<file path="src/rtl/pipe_ctrl_pkg.sv">
// Shared types and constants for the pipeline sequencing unit.
// Purely declarative; no timing or flow-control behaviour of its own.
package pipe_ctrl_pkg;

    typedef enum logic [1:0] {
        RUN      = 2'd0,
        MEM_WAIT = 2'd1,
        FAULT    = 2'd2
    } state_e;

    localparam int REG_ADR_W            = 5;
    localparam int WAIT_CNT_W           = 16;
    localparam int DMEM_TIMEOUT_DEFAULT = 255;

endpackage

</file>
<file path="src/rtl/pipeline_ctrl_hazard_detect.sv">
// Load-use comparator: flags an ID source register produced by a load in EX.
// Combinational, zero latency; register 0 never matches.
module hazard_detect
    import pipe_ctrl_pkg::*;
(
    input  logic [REG_ADR_W-1:0] ID_Rs,
    input  logic [REG_ADR_W-1:0] ID_Rt,
    input  logic                 ID_UsesRt,
    input  logic                 IDEX_MemRead,
    input  logic [REG_ADR_W-1:0] IDEX_RegWriteAdr,
    output logic                 LoadUse
);

    logic rs_hit;
    logic rt_hit;

    assign rs_hit  = (IDEX_RegWriteAdr == ID_Rs);
    assign rt_hit  = ID_UsesRt && (IDEX_RegWriteAdr == ID_Rt);
    assign LoadUse = IDEX_MemRead && (IDEX_RegWriteAdr != '0) && (rs_hit || rt_hit);

endmodule

</file>
<file path="src/rtl/pipeline_ctrl.sv">
// Stage write-enable/flush sequencer: load-use bubbles, branch flushes, memory freeze.
// Controls are combinational from state; a pending data-memory access freezes every stage.
module pipeline_ctrl
    import pipe_ctrl_pkg::*;
#(
    parameter int DMEM_TIMEOUT = DMEM_TIMEOUT_DEFAULT,
    parameter int CNT_W        = 16
) (
    input  logic                 clk,
    input  logic                 rst,
    input  logic [REG_ADR_W-1:0] ID_Rs,
    input  logic [REG_ADR_W-1:0] ID_Rt,
    input  logic                 ID_UsesRt,
    input  logic                 IDEX_MemRead,
    input  logic [REG_ADR_W-1:0] IDEX_RegWriteAdr,
    input  logic                 EX_BranchTaken,
    input  logic                 EXMEM_MemAccess,
    input  logic                 DMEM_Ready,
    output logic                 DMEM_Req,
    output logic                 PC_WriteEn,
    output logic                 IFID_WriteEn,
    output logic                 IDEX_WriteEn,
    output logic                 EXMEM_WriteEn,
    output logic                 MEMWB_WriteEn,
    output logic                 IFID_Flush,
    output logic                 IDEX_Flush,
    output logic                 Fault,
    output logic [CNT_W-1:0]     StallCount
);

    localparam logic [WAIT_CNT_W-1:0] TIMEOUT_CNT = WAIT_CNT_W'(DMEM_TIMEOUT);

    state_e                state_q;
    logic [WAIT_CNT_W-1:0] wait_cnt_q;
    logic [CNT_W-1:0]      stall_cnt_q;
    logic [CNT_W-1:0]      stall_cnt_d;
    logic                  fault_q;
    logic                  load_use;
    logic                  frozen;

    hazard_detect u_hazard_detect (
        .ID_Rs            (ID_Rs),
        .ID_Rt            (ID_Rt),
        .ID_UsesRt        (ID_UsesRt),
        .IDEX_MemRead     (IDEX_MemRead),
        .IDEX_RegWriteAdr (IDEX_RegWriteAdr),
        .LoadUse          (load_use)
    );

    assign frozen = (state_q == FAULT)
                 || ((state_q == MEM_WAIT) && !DMEM_Ready)
                 || ((state_q == RUN) && EXMEM_MemAccess && !DMEM_Ready);

    // Reset overrides everything so the pipeline is held even before the first edge.
    always_comb begin
        DMEM_Req      = 1'b0;
        PC_WriteEn    = 1'b0;
        IFID_WriteEn  = 1'b0;
        IDEX_WriteEn  = 1'b0;
        EXMEM_WriteEn = 1'b0;
        MEMWB_WriteEn = 1'b0;
        IFID_Flush    = 1'b0;
        IDEX_Flush    = 1'b0;
        if (!rst) begin
            DMEM_Req = EXMEM_MemAccess && (state_q != FAULT);
            if (!frozen) begin
                IDEX_WriteEn  = 1'b1;
                EXMEM_WriteEn = 1'b1;
                MEMWB_WriteEn = 1'b1;
                if (EX_BranchTaken) begin
                    PC_WriteEn   = 1'b1;
                    IFID_WriteEn = 1'b1;
                    IFID_Flush   = 1'b1;
                    IDEX_Flush   = 1'b1;
                end else if (load_use) begin
                    IDEX_Flush   = 1'b1;
                end else begin
                    PC_WriteEn   = 1'b1;
                    IFID_WriteEn = 1'b1;
                end
            end
        end
    end

    always_comb begin
        stall_cnt_d = stall_cnt_q;
        if (!PC_WriteEn && (stall_cnt_q != {CNT_W{1'b1}})) begin
            stall_cnt_d = stall_cnt_q + CNT_W'(1);
        end
    end

    always_ff @(posedge clk or posedge rst) begin
        if (rst) begin
            state_q     <= RUN;
            wait_cnt_q  <= '0;
            stall_cnt_q <= '0;
            fault_q     <= 1'b0;
        end else begin
            stall_cnt_q <= stall_cnt_d;
            case (state_q)
                RUN: begin
                    if (EXMEM_MemAccess && !DMEM_Ready) begin
                        state_q    <= MEM_WAIT;
                        wait_cnt_q <= WAIT_CNT_W'(1);
                    end
                end
                MEM_WAIT: begin
                    if (DMEM_Ready) begin
                        state_q <= RUN;
                    end else if (wait_cnt_q == TIMEOUT_CNT) begin
                        state_q <= FAULT;
                        fault_q <= 1'b1;
                    end else begin
                        wait_cnt_q <= wait_cnt_q + WAIT_CNT_W'(1);
                    end
                end
                FAULT:   state_q <= FAULT;
                default: state_q <= RUN;
            endcase
        end
    end

    assign Fault      = fault_q;
    assign StallCount = stall_cnt_q;

endmodule

</file>
<file path="config.mk">
export PLATFORM = ihp-sg13g2
export DESIGN_NAME = pipeline_ctrl
export DESIGN_NICKNAME = d
export VERILOG_FILES = /design/src/rtl/pipe_ctrl_pkg.sv /design/src/rtl/pipeline_ctrl_hazard_detect.sv /design/src/rtl/pipeline_ctrl.sv
export SDC_FILE = /design/constraint.sdc
export NUM_CORES = 1
export LEC_CHECK = 0
export BUFFER_PORTS_ARGS = -buffer_cell sg13g2_buf_2
export CORE_MARGIN = 20
export CORE_UTILIZATION = 56
export DETAILED_ROUTE_END_ITERATION = 10
export PLACE_DENSITY = 0.84
export RECOVER_POWER = 25
export SLEW_MARGIN = 10
export SYNTH_ARGS = -nofsm -noshare
export SYNTH_HDL_FRONTEND = slang
export SYNTH_SLANG_ARGS = --single-unit
</file>
<file path="constraint.sdc">
create_clock -name clk -period 2.7 [get_ports clk]
set_input_delay 0.135 -clock clk [delete_from_list [all_inputs] [get_ports clk]]
set_output_delay 0.135 -clock clk [all_outputs]
set_load 0.02 [all_outputs]
</file>
==> results of run 1 <==
cell usage after synthesis (3+ instances only):
cell type,n
a21o_1,3
and4_1,3
nand2b_1,4
dfrbpq_1,35
o21ai_1,3
xor2_1,20
nand3_1,12
buf_1,4
inv_1,5
nor2b_1,4
and2_1,10
nand4_1,13
xnor2_1,16
or2_1,3
nor2_1,20
nand2_1,9
nor3_1,4
worst reg2reg max path: stages, from the launching register on:
cell      delay (ps)
dfrbpq_1         210
nor2_1            80
nor3_1            40
nor3_1           330
o21ai_1          160
buf_1            170
buf_1            160
nand2_1           60
mux2_1           150
power breakdown:
part	switching (uW)	internal, uW
Sequential	42.0	787
Clock	119	127
Combinational	104	86.4
Total	265	1000
final cells by class:
cell class	instances	share of cell area [%]
inverters	5	0.684
multi-input cells	143	39.8
clock inverters	5	0.684
flip-flops and latches	35	43.1
repair buffers	57	12.5
clock buffers	9	3.28
layer usage:
metal	global-route usage, %	vias to the layer above	part of all wire, %
Metal1	-	803	-
Metal2	15.9	653	55
Metal3	9.70	13	44
Metal4	0	0	0.69
Metal5	0	-	0
cells by family after synthesis:
group           count (synthesis)
flops                          35
compound gates                 10
mux                             2
buf+inv                        13
xor+xnor                       36
simple gates                   95
state kept, by name, indices dropped and copies added (netlist names):
register	cells
StallCount	16
state_q	2
Fault	1
wait_cnt_q	16
worst paths after layout:
| kind | startpoint | to | slack, ps |
|---|---|---|---|
| max in group asynchronous | rst | wait_cnt_q[7] | 1970 |
| max | state_q[0] | IFID_WriteEn | 1190 |
| min reg2reg | StallCount[5] | StallCount[5] | 290 |
| max reg2reg | state_q[0] | StallCount[14] | 1210 |
| min | DMEM_Ready | wait_cnt_q[3] | 170 |
| min in group asynchronous | rst | wait_cnt_q[4] | 290 |
stage by stage:
step | hold slack, ps | utilization (%) | worst slack, ps
after CTS | 165 | 71.2 | 1180
after global routing | 184 | 71.2 | 1040
final | 174 | 71.2 | 1190
after detailed placement | 276 | 68.4 | 1190
after global placement | 273 | 68.4 | 1260
after floorplan | 275 | - | 1390
==> results.md, run 1 <==
- Status: complete, no violations
- Clock Skew: 6.90 ps
- Vias: 1469
- Worst Setup Path Type: reg2out
- Drt wl/cell: 23.3 um
- Total CTS buffers: 9
- Final setup TNS: 0 ps
- Die ar.: 0.0139 mm2
- Fin cells: 254
- Hold path depth: 3
- Total GRT Usage: 6.21%
- Drc violations: 0
- Die Ht: 118 um
- Clock network latency to the later pin of the worst-skew pair: 220 ps
- RSZ-0062 raised after global routing: no
- Simple logic cell fraction of the synthesized area: 26.9%
- Core ar.: 0.00558 mm2
- Post-DR vias/cell: 5.78
- Synthesized area: 0.00341 mm2
- Commonest non-fill, non-tap cell in the layout: buf_2
- Initial core utilization: 61.1%
- Fraction of synthesized area in multiplexers: 1.06%
- Post-synth top area cell: dfrbpq_1
- CP max stage delay: 330 ps
- Hold Vio Cnt, Final: 0
- Compound-Gate Fraction of Synth Area: 3.08%
- Worst path slowest cell: nor3_1
- Max Cap Viol: 0
- First-pass iteration count of the detailed router: 4
- DR WL Metal4: 41 um
- Antenna fix cells: 0
- FILL cells: 268
- Top_reg_cell synth: dfrbpq_1
- Fmax: 662 MHz
- Max-slew violations: 0
- Final setup fails: 0
- Power Density: 319 mW/mm2
- VDD IR max: 2.06 mV
- Mapped Nets: 213
- Vias in the first global route: 1557
- Leak: 0.122 uW
- Yosys top cell area share: 50.2%
- Share of cells above drive strength 1: 24.0%
- Metal3 wire length: 2620 um
- Row cnt: 19
- Synth area leaders: dfrbpq_1, xor2_1, xnor2_1
- Clock Pin Slew Worst Setup and Hold Paths: 40 ps
- N_taps: 0
- Placed cell count: 240
- Crit path buf inv count: 3
- Placed inst area: 0.00382 mm2
- Kind of cell adding the most delay to the critical path: simple AND/OR/NAND/NOR gates
- Dpl hpwl: 4790 um
- Type of origin of the critical path: register
- Synth Instances: 191
- Final Cycle Share: 55.9%
- Final wirelength: 5910 um
- Multi-input gate area: 0.00158 mm2
- Crit path DAT: 1380 ps
- CP required: 2570 ps
- H-tree depth: 3
- Final nets: 273
- Synth Area per Inst: 17.9 um2
- I/O pin count: 47
- Chain of cells forming the critical path: nor2_1 > nor3_1 > nor3_1 > o21ai_1 > buf_1 > inv_1 > buf_2
- GP Congestion: 0.586
- Critical Path Fanout Max: 8
- Slew @ Worst Pin: 392 ps
- CP Depth: 7
- Largest family of logic cells by synthesized area: simple AND/OR/NAND/NOR gates
- Post-synthesis sequential area ratio: 50.2%
- Commonest non-fill, non-tap cells in the layout: buf_2, dfrbpq_1, nor2_1, xor2_1, xnor2_1
- Crit path top cell by count: nor3_1
- #FFs+latches synth: 35
- Worst slew margin: 84.4%
- Number of port buffers: 46
- CTS Hold Bufs: 0
- Max-fanout violation count: 0
- 1st-iter DRT viols: 45
- Initial antenna violation count: 0
- Minimum clock period after layout: 1510 ps
- CTS tree: built
- Pwr Total: 1270 uW
- Clock root buffer: buf_4
- Clk sink count: 35
- First-pass GRT wire length: 9580 um
- Detail Route Antenna Nets: 0
- Largest net degree at the start of global routing: 9
- Area growth syn-to-layout: 16.5%
- Post-CTS sizing: 0
- Post-synth cell types: 31
- XOR/XNOR Fraction of Synth Area: 15.3%
- Worst Hold Class: in2reg
- Die Wd: 118 um
- Register Area: 0.00171 mm2
- Postcts setup bufs: 0
- Design area: 0.00398 mm2
- Buffers from clock root to sink, at most: 2
- R2r worst-path depth: 8
- Crit. End Element: output port
- Metal2 WL: 3250 um
- Grt ovf: 0
- Yosys Warn Count: 1
(Power assumes the default switching activity.)
==> run 2: changes to the inputs <==
- CORE_UTILIZATION: 56 -> 49
- PLACE_DENSITY: 0.84 -> 0.78
- clock period: 2.7 -> 1.3 ns (I/O delays scaled with it)
==> run 2 against run 1 <==
Compared with the run above: sequential power is 110% higher; cell count is 6.3% higher; combinational power is 110% higher.
==> results.md, run 2 (synthesis gave the netlist of run 1 again) <==
- Commonest non-fill, non-tap cell in the layout: buf_2
- FILL cells: 346
- Vias in the first global route: 1602
- Crit path DAT: 1310 ps
- Drc violations: 0
- Final setup fails: 0
- Largest net degree at the start of global routing: 9
- Clock Pin Slew Worst Setup and Hold Paths: 40 ps
- H-tree depth: 3
- Initial core utilization: 51.8%
- Commonest non-fill, non-tap cells in the layout: buf_2, dfrbpq_1, buf_1, nor2_1, xor2_1
- Total CTS buffers: 9
- Row cnt: 21
- Antenna fix cells: 0
- Metal3 wire length: 2690 um
- 1st-iter DRT viols: 56
- Initial antenna violation count: 0
- Flop-to-flop setup slack: 90 ps
- VDD IR max: 6.67 mV
- Max-slew violations: 0
- CTS tree: built
- Buffers from clock root to sink, at most: 2
- Final nets: 289
- Die ar.: 0.0152 mm2
- Crit. End Element: register
- Worst Hold Class: in2async
- Register Area: 0.00171 mm2
- Grt ovf: 0
- Hold Vio Cnt, Final: 0
- CP required: 1400 ps
- Fmax: 829 MHz
- RSZ-0062 raised after global routing: no
- DR WL Metal4: 63 um
- Worst slew margin: 91.1%
- Type of origin of the critical path: register
- Die Ht: 123 um
- First-pass iteration count of the detailed router: 4
- Vias: 1504
- Clock network latency to the later pin of the worst-skew pair: 220 ps
- Power Density: 641 mW/mm2
- Slew @ Worst Pin: 224 ps
- Post-route setup slack: 93.5 ps
- Clk sink count: 35
- First-pass GRT wire length: 9560 um
- Die Wd: 123 um
- Detail Route Antenna Nets: 0
- Final wirelength: 5850 um
- Critical Path Fanout Max: 4
- Clock Skew: 6.38 ps
- Share of cells above drive strength 1: 23.7%
- N_taps: 0
- Dpl hpwl: 4690 um
- Max-fanout violation count: 0
- Core ar.: 0.00659 mm2
- Leak: 0.176 uW
- Worst Setup Path Type: reg2reg
- Clock root buffer: buf_4
- Final setup TNS: 0 ps
- Area growth syn-to-layout: 20.2%
- GP Congestion: 0.592
- Total GRT Usage: 5.56%
- Max Cap Viol: 0
- Metal2 WL: 3100 um
- Drt wl/cell: 21.7 um
- Multi-input gate area: 0.00159 mm2
- Post-DR vias/cell: 5.57
- Minimum clock period after layout: 1210 ps
- I/O pin count: 47
- Final Cycle Share: 92.8%
- Place WS: 13.2 ps
- Status: complete, no violations
- Number of port buffers: 46
==> run 2: changes by cell type in the layout (fill, tap and decap cells not counted) <==
cell	before	now
nor3_1	4	3
buf_1	12	27
nor2b_1	4	3
nor3_2	2	3
buf_2	45	46
nor2b_2	0	1
==> run 2: final cells by class <==
| cell class | count | share of cell area [%] |
|---|---|---|
| inverter | 5 | 0.663 |
| sequential | 35 | 41.8 |
| timing repair buffer | 73 | 14.9 |
| clock buffer | 9 | 3.18 |
| multi-input combinational | 143 | 38.8 |
| clock inverter | 5 | 0.663 |
==> run 2: final timing paths <==
check	end	from	cells past startpoint
max in group asynchronous	wait_cnt_q[12]	rst	3
max	StallCount[13]	StallCount[0]	6
min reg2reg	Fault	Fault	1
max reg2reg	StallCount[13]	StallCount[0]	6
min in group clk	wait_cnt_q[4]	DMEM_Ready	5
min	wait_cnt_q[0]	rst	2
==> run 2: metal layers <==
metal   up-vias  track usage, %  part of all wire (%)
Metal2      664            13.8                    53
Metal3        8            8.99                    46
Metal4        0               0                   1.1
Metal1      832               -                     -
Metal5        -               0                     0
==> run 2: through the flow <==
step | instances | instance area [um2] | hold WS, ps | util, % | power (uW)
2_1_floorplan | 191 | 3410 | 189 | - | 1970
3_3_place_gp | 253 | 3920 | 272 | 59.4 | 2130
3_5_place_dp | 253 | 3920 | 279 | 59.4 | 2140
4_1_cts | 267 | 4070 | 185 | 61.8 | 2650
5_1_grt | 270 | 4110 | 231 | 62.3 | 2750
6_report | 270 | 4110 | 200 | 62.3 | 2630
==> run 2: timing repair <==
action,CTS,global route
setup endpoints to repair,0,13
hold buffers,0,0
setup buffers,0,3
gates resized for setup,0,3
==> run 2: critical path, cell delays in order (launching register included) <==
cell and delay (ps):
dfrbpq_1 210, and2_2 140, nand3_1 140, nor3_2 130
and3_1 170, nand4_1 170, xnor2_1 120
==> run 2: power breakdown <==
group	internal (uW)	switching (uW)	total, uW
clock	265	247	512
sequential	1640	87.1	1720
combinational	184	213	397
total	2080	547	2630
==> run 3: changes to the inputs <==
- PLACE_DENSITY: 0.78 -> 0.84
==> run 3 against run 2 <==
Compared with the run above: clock power fell by 1%; via count up 1.1%; utilization decreased by 0.14 points; power up 0.52%; flip-flop and latch count did not move; highest routed layer unchanged.
==> results.md, run 3 (synthesis gave the netlist of run 1 again) <==
- Total CTS buffers: 9
- Chain of cells forming the critical path: and2_1 > and4_1 > nor2b_1 > nand4_1 > buf_2 > buf_1 > nand4_1 > xnor2_1
- Core ar.: 0.00659 mm2
- Commonest non-fill, non-tap cell in the layout: buf_2
- Part of the power in registers: 64.4%
- Dpl hpwl: 4750 um
- Vias: 1520
- Power Density: 646 mW/mm2
- Final nets: 288
- Clock root buffer: buf_4
- Vias in the first global route: 1594
- Commonest non-fill, non-tap cells in the layout: buf_2, dfrbpq_1, buf_1, nor2_1, xor2_1
- NetSw: 549 uW
- Drt wl/cell: 21.9 um
- Clock power frac: 19.2%
- Antenna fix cells: 0
- Crit path top cell by count: nand4_1
- Type of origin of the critical path: register
- Slew @ Worst Pin: 225 ps
- Gate power share: 16.5%
- Leak: 0.175 uW
- Postcts setup bufs: 0
- I/O pin count: 47
- Internal power: 2100 uW
- Clock network latency to the later pin of the worst-skew pair: 210 ps
- Final Cycle Share: 90.4%
- Hold Vio Cnt, Final: 0
- Max-fanout violation count: 0
- Status: complete, no violations
- Crit path DAT: 1260 ps
- RSZ-0062 raised after global routing: no
- Detail Route Antenna Nets: 0
- Die Ht: 123 um
- Max-slew violations: 0
- Critical Path Fanout Max: 8
- Worst Hold Class: in2reg
- Number of port buffers: 46
- Final setup TNS: 0 ps
- GR Util Metal3: 9.15%
- Metal2 track demand over resource: 13.4%
- Pwr Total: 2640 uW
- Worst slew margin: 91.0%
- GP Congestion: 0.597
- First-pass GRT wire length: 9480 um
- Die Wd: 123 um
- CP required: 1390 ps
- Final wirelength: 5880 um
- Minimum clock period after layout: 1180 ps
- Grt ovf: 0
- Top Usage Layer GRT: Metal2
- Total GRT Usage: 5.52%
- CTS tree: built
- Fmax: 851 MHz
- VDD IR max: 9.26 mV
- Clk sink count: 35
- H-tree depth: 3
- Buffers from clock root to sink, at most: 2
- Drc violations: 0
- Worst path slowest cell: dfrbpq_1
- Final core occ: 62.2%
- Die ar.: 0.0152 mm2
- Post-CTS sizing: 0
- Sw Share: 20.8%
- Row cnt: 21
- Clock Pin Slew Worst Setup and Hold Paths: 40 ps
- Initial core utilization: 51.8%
- N_taps: 0
- Max Cap Viol: 0
- Clock Skew: 2.96 ps
- Crit. End Element: register
- CTS Hold Bufs: 0
- Initial antenna violation count: 0
- Final setup fails: 0
- Largest net degree at the start of global routing: 9
- Worst Setup Path Type: reg2reg
- First-pass iteration count of the detailed router: 4
- Share of cells above drive strength 1: 23.8%
- 1st-iter DRT viols: 51
- Metal4 usage: 0%
- CP max stage delay: 190 ps
- Area growth syn-to-layout: 20.0%
- Post-DR vias/cell: 5.65
## run 3: final cells by class
class,count,area [um2]
Clock buffer,9,131
Timing Repair Buffer,72,608
Multi-Input combinational cell,143,1590
Fill cell,351,2490
Sequential cell,35,1710
Inverter,5,27.2
Clock inverter,5,27.2
## run 3: worst max-delay path: cells and delay by family (launching register included)
kind	cells	cell delay [ps]
DFF	1	190
and+or+nand+nor	5	550
xor gates and xnor gates	1	90
buffers and inverters	2	220
## run 3: metal layers
layer,share of wire (%),wire length [um],vias to the layer above
Metal1,-,-,831
Metal2,51,3030,671
Metal3,47,2760,18
Metal4,1.6,92,0
Metal5,0,0,-
## run 3: stage by stage
| step | setup slack, ps | instance area (um2) | hold WS [ps] | cells |
|---|---|---|---|---|
| floorplan | 56.4 | 3410 | 189 | 191 |
| global placement | 82.4 | 3930 | 272 | 255 |
| detailed placement | 56.9 | 3930 | 275 | 255 |
| finish | 124 | 4100 | 214 | 269 |
| global route | 13.6 | 4100 | 227 | 269 |
| CTS | 70.5 | 4090 | 209 | 269 |
## run 3: worst paths after layout
path,from,endpoint,slack (ps),cells after the start
setup reg to reg,StallCount[10],StallCount[5],120,8
max in group asynchronous,rst,StallCount[4],740,3
setup / recovery,StallCount[10],StallCount[5],120,8
hold / removal,DMEM_Ready,state_q[0],210,4
hold reg to reg,Fault,Fault,280,1
min in group asynchronous,rst,StallCount[13],270,2
## run 3: power groups by stage
| stage | combinational, uW | sequential [uW] | clock, uW |
|---|---|---|---|
| global placement | 430 | 1720 | 0 |
| detailed placement | 437 | 1720 | 0 |
| CTS | 439 | 1700 | 524 |
| finish | 435 | 1700 | 507 |
| floorplan | 193 | 1780 | 0 |
| global route | 475 | 1710 | 572 |
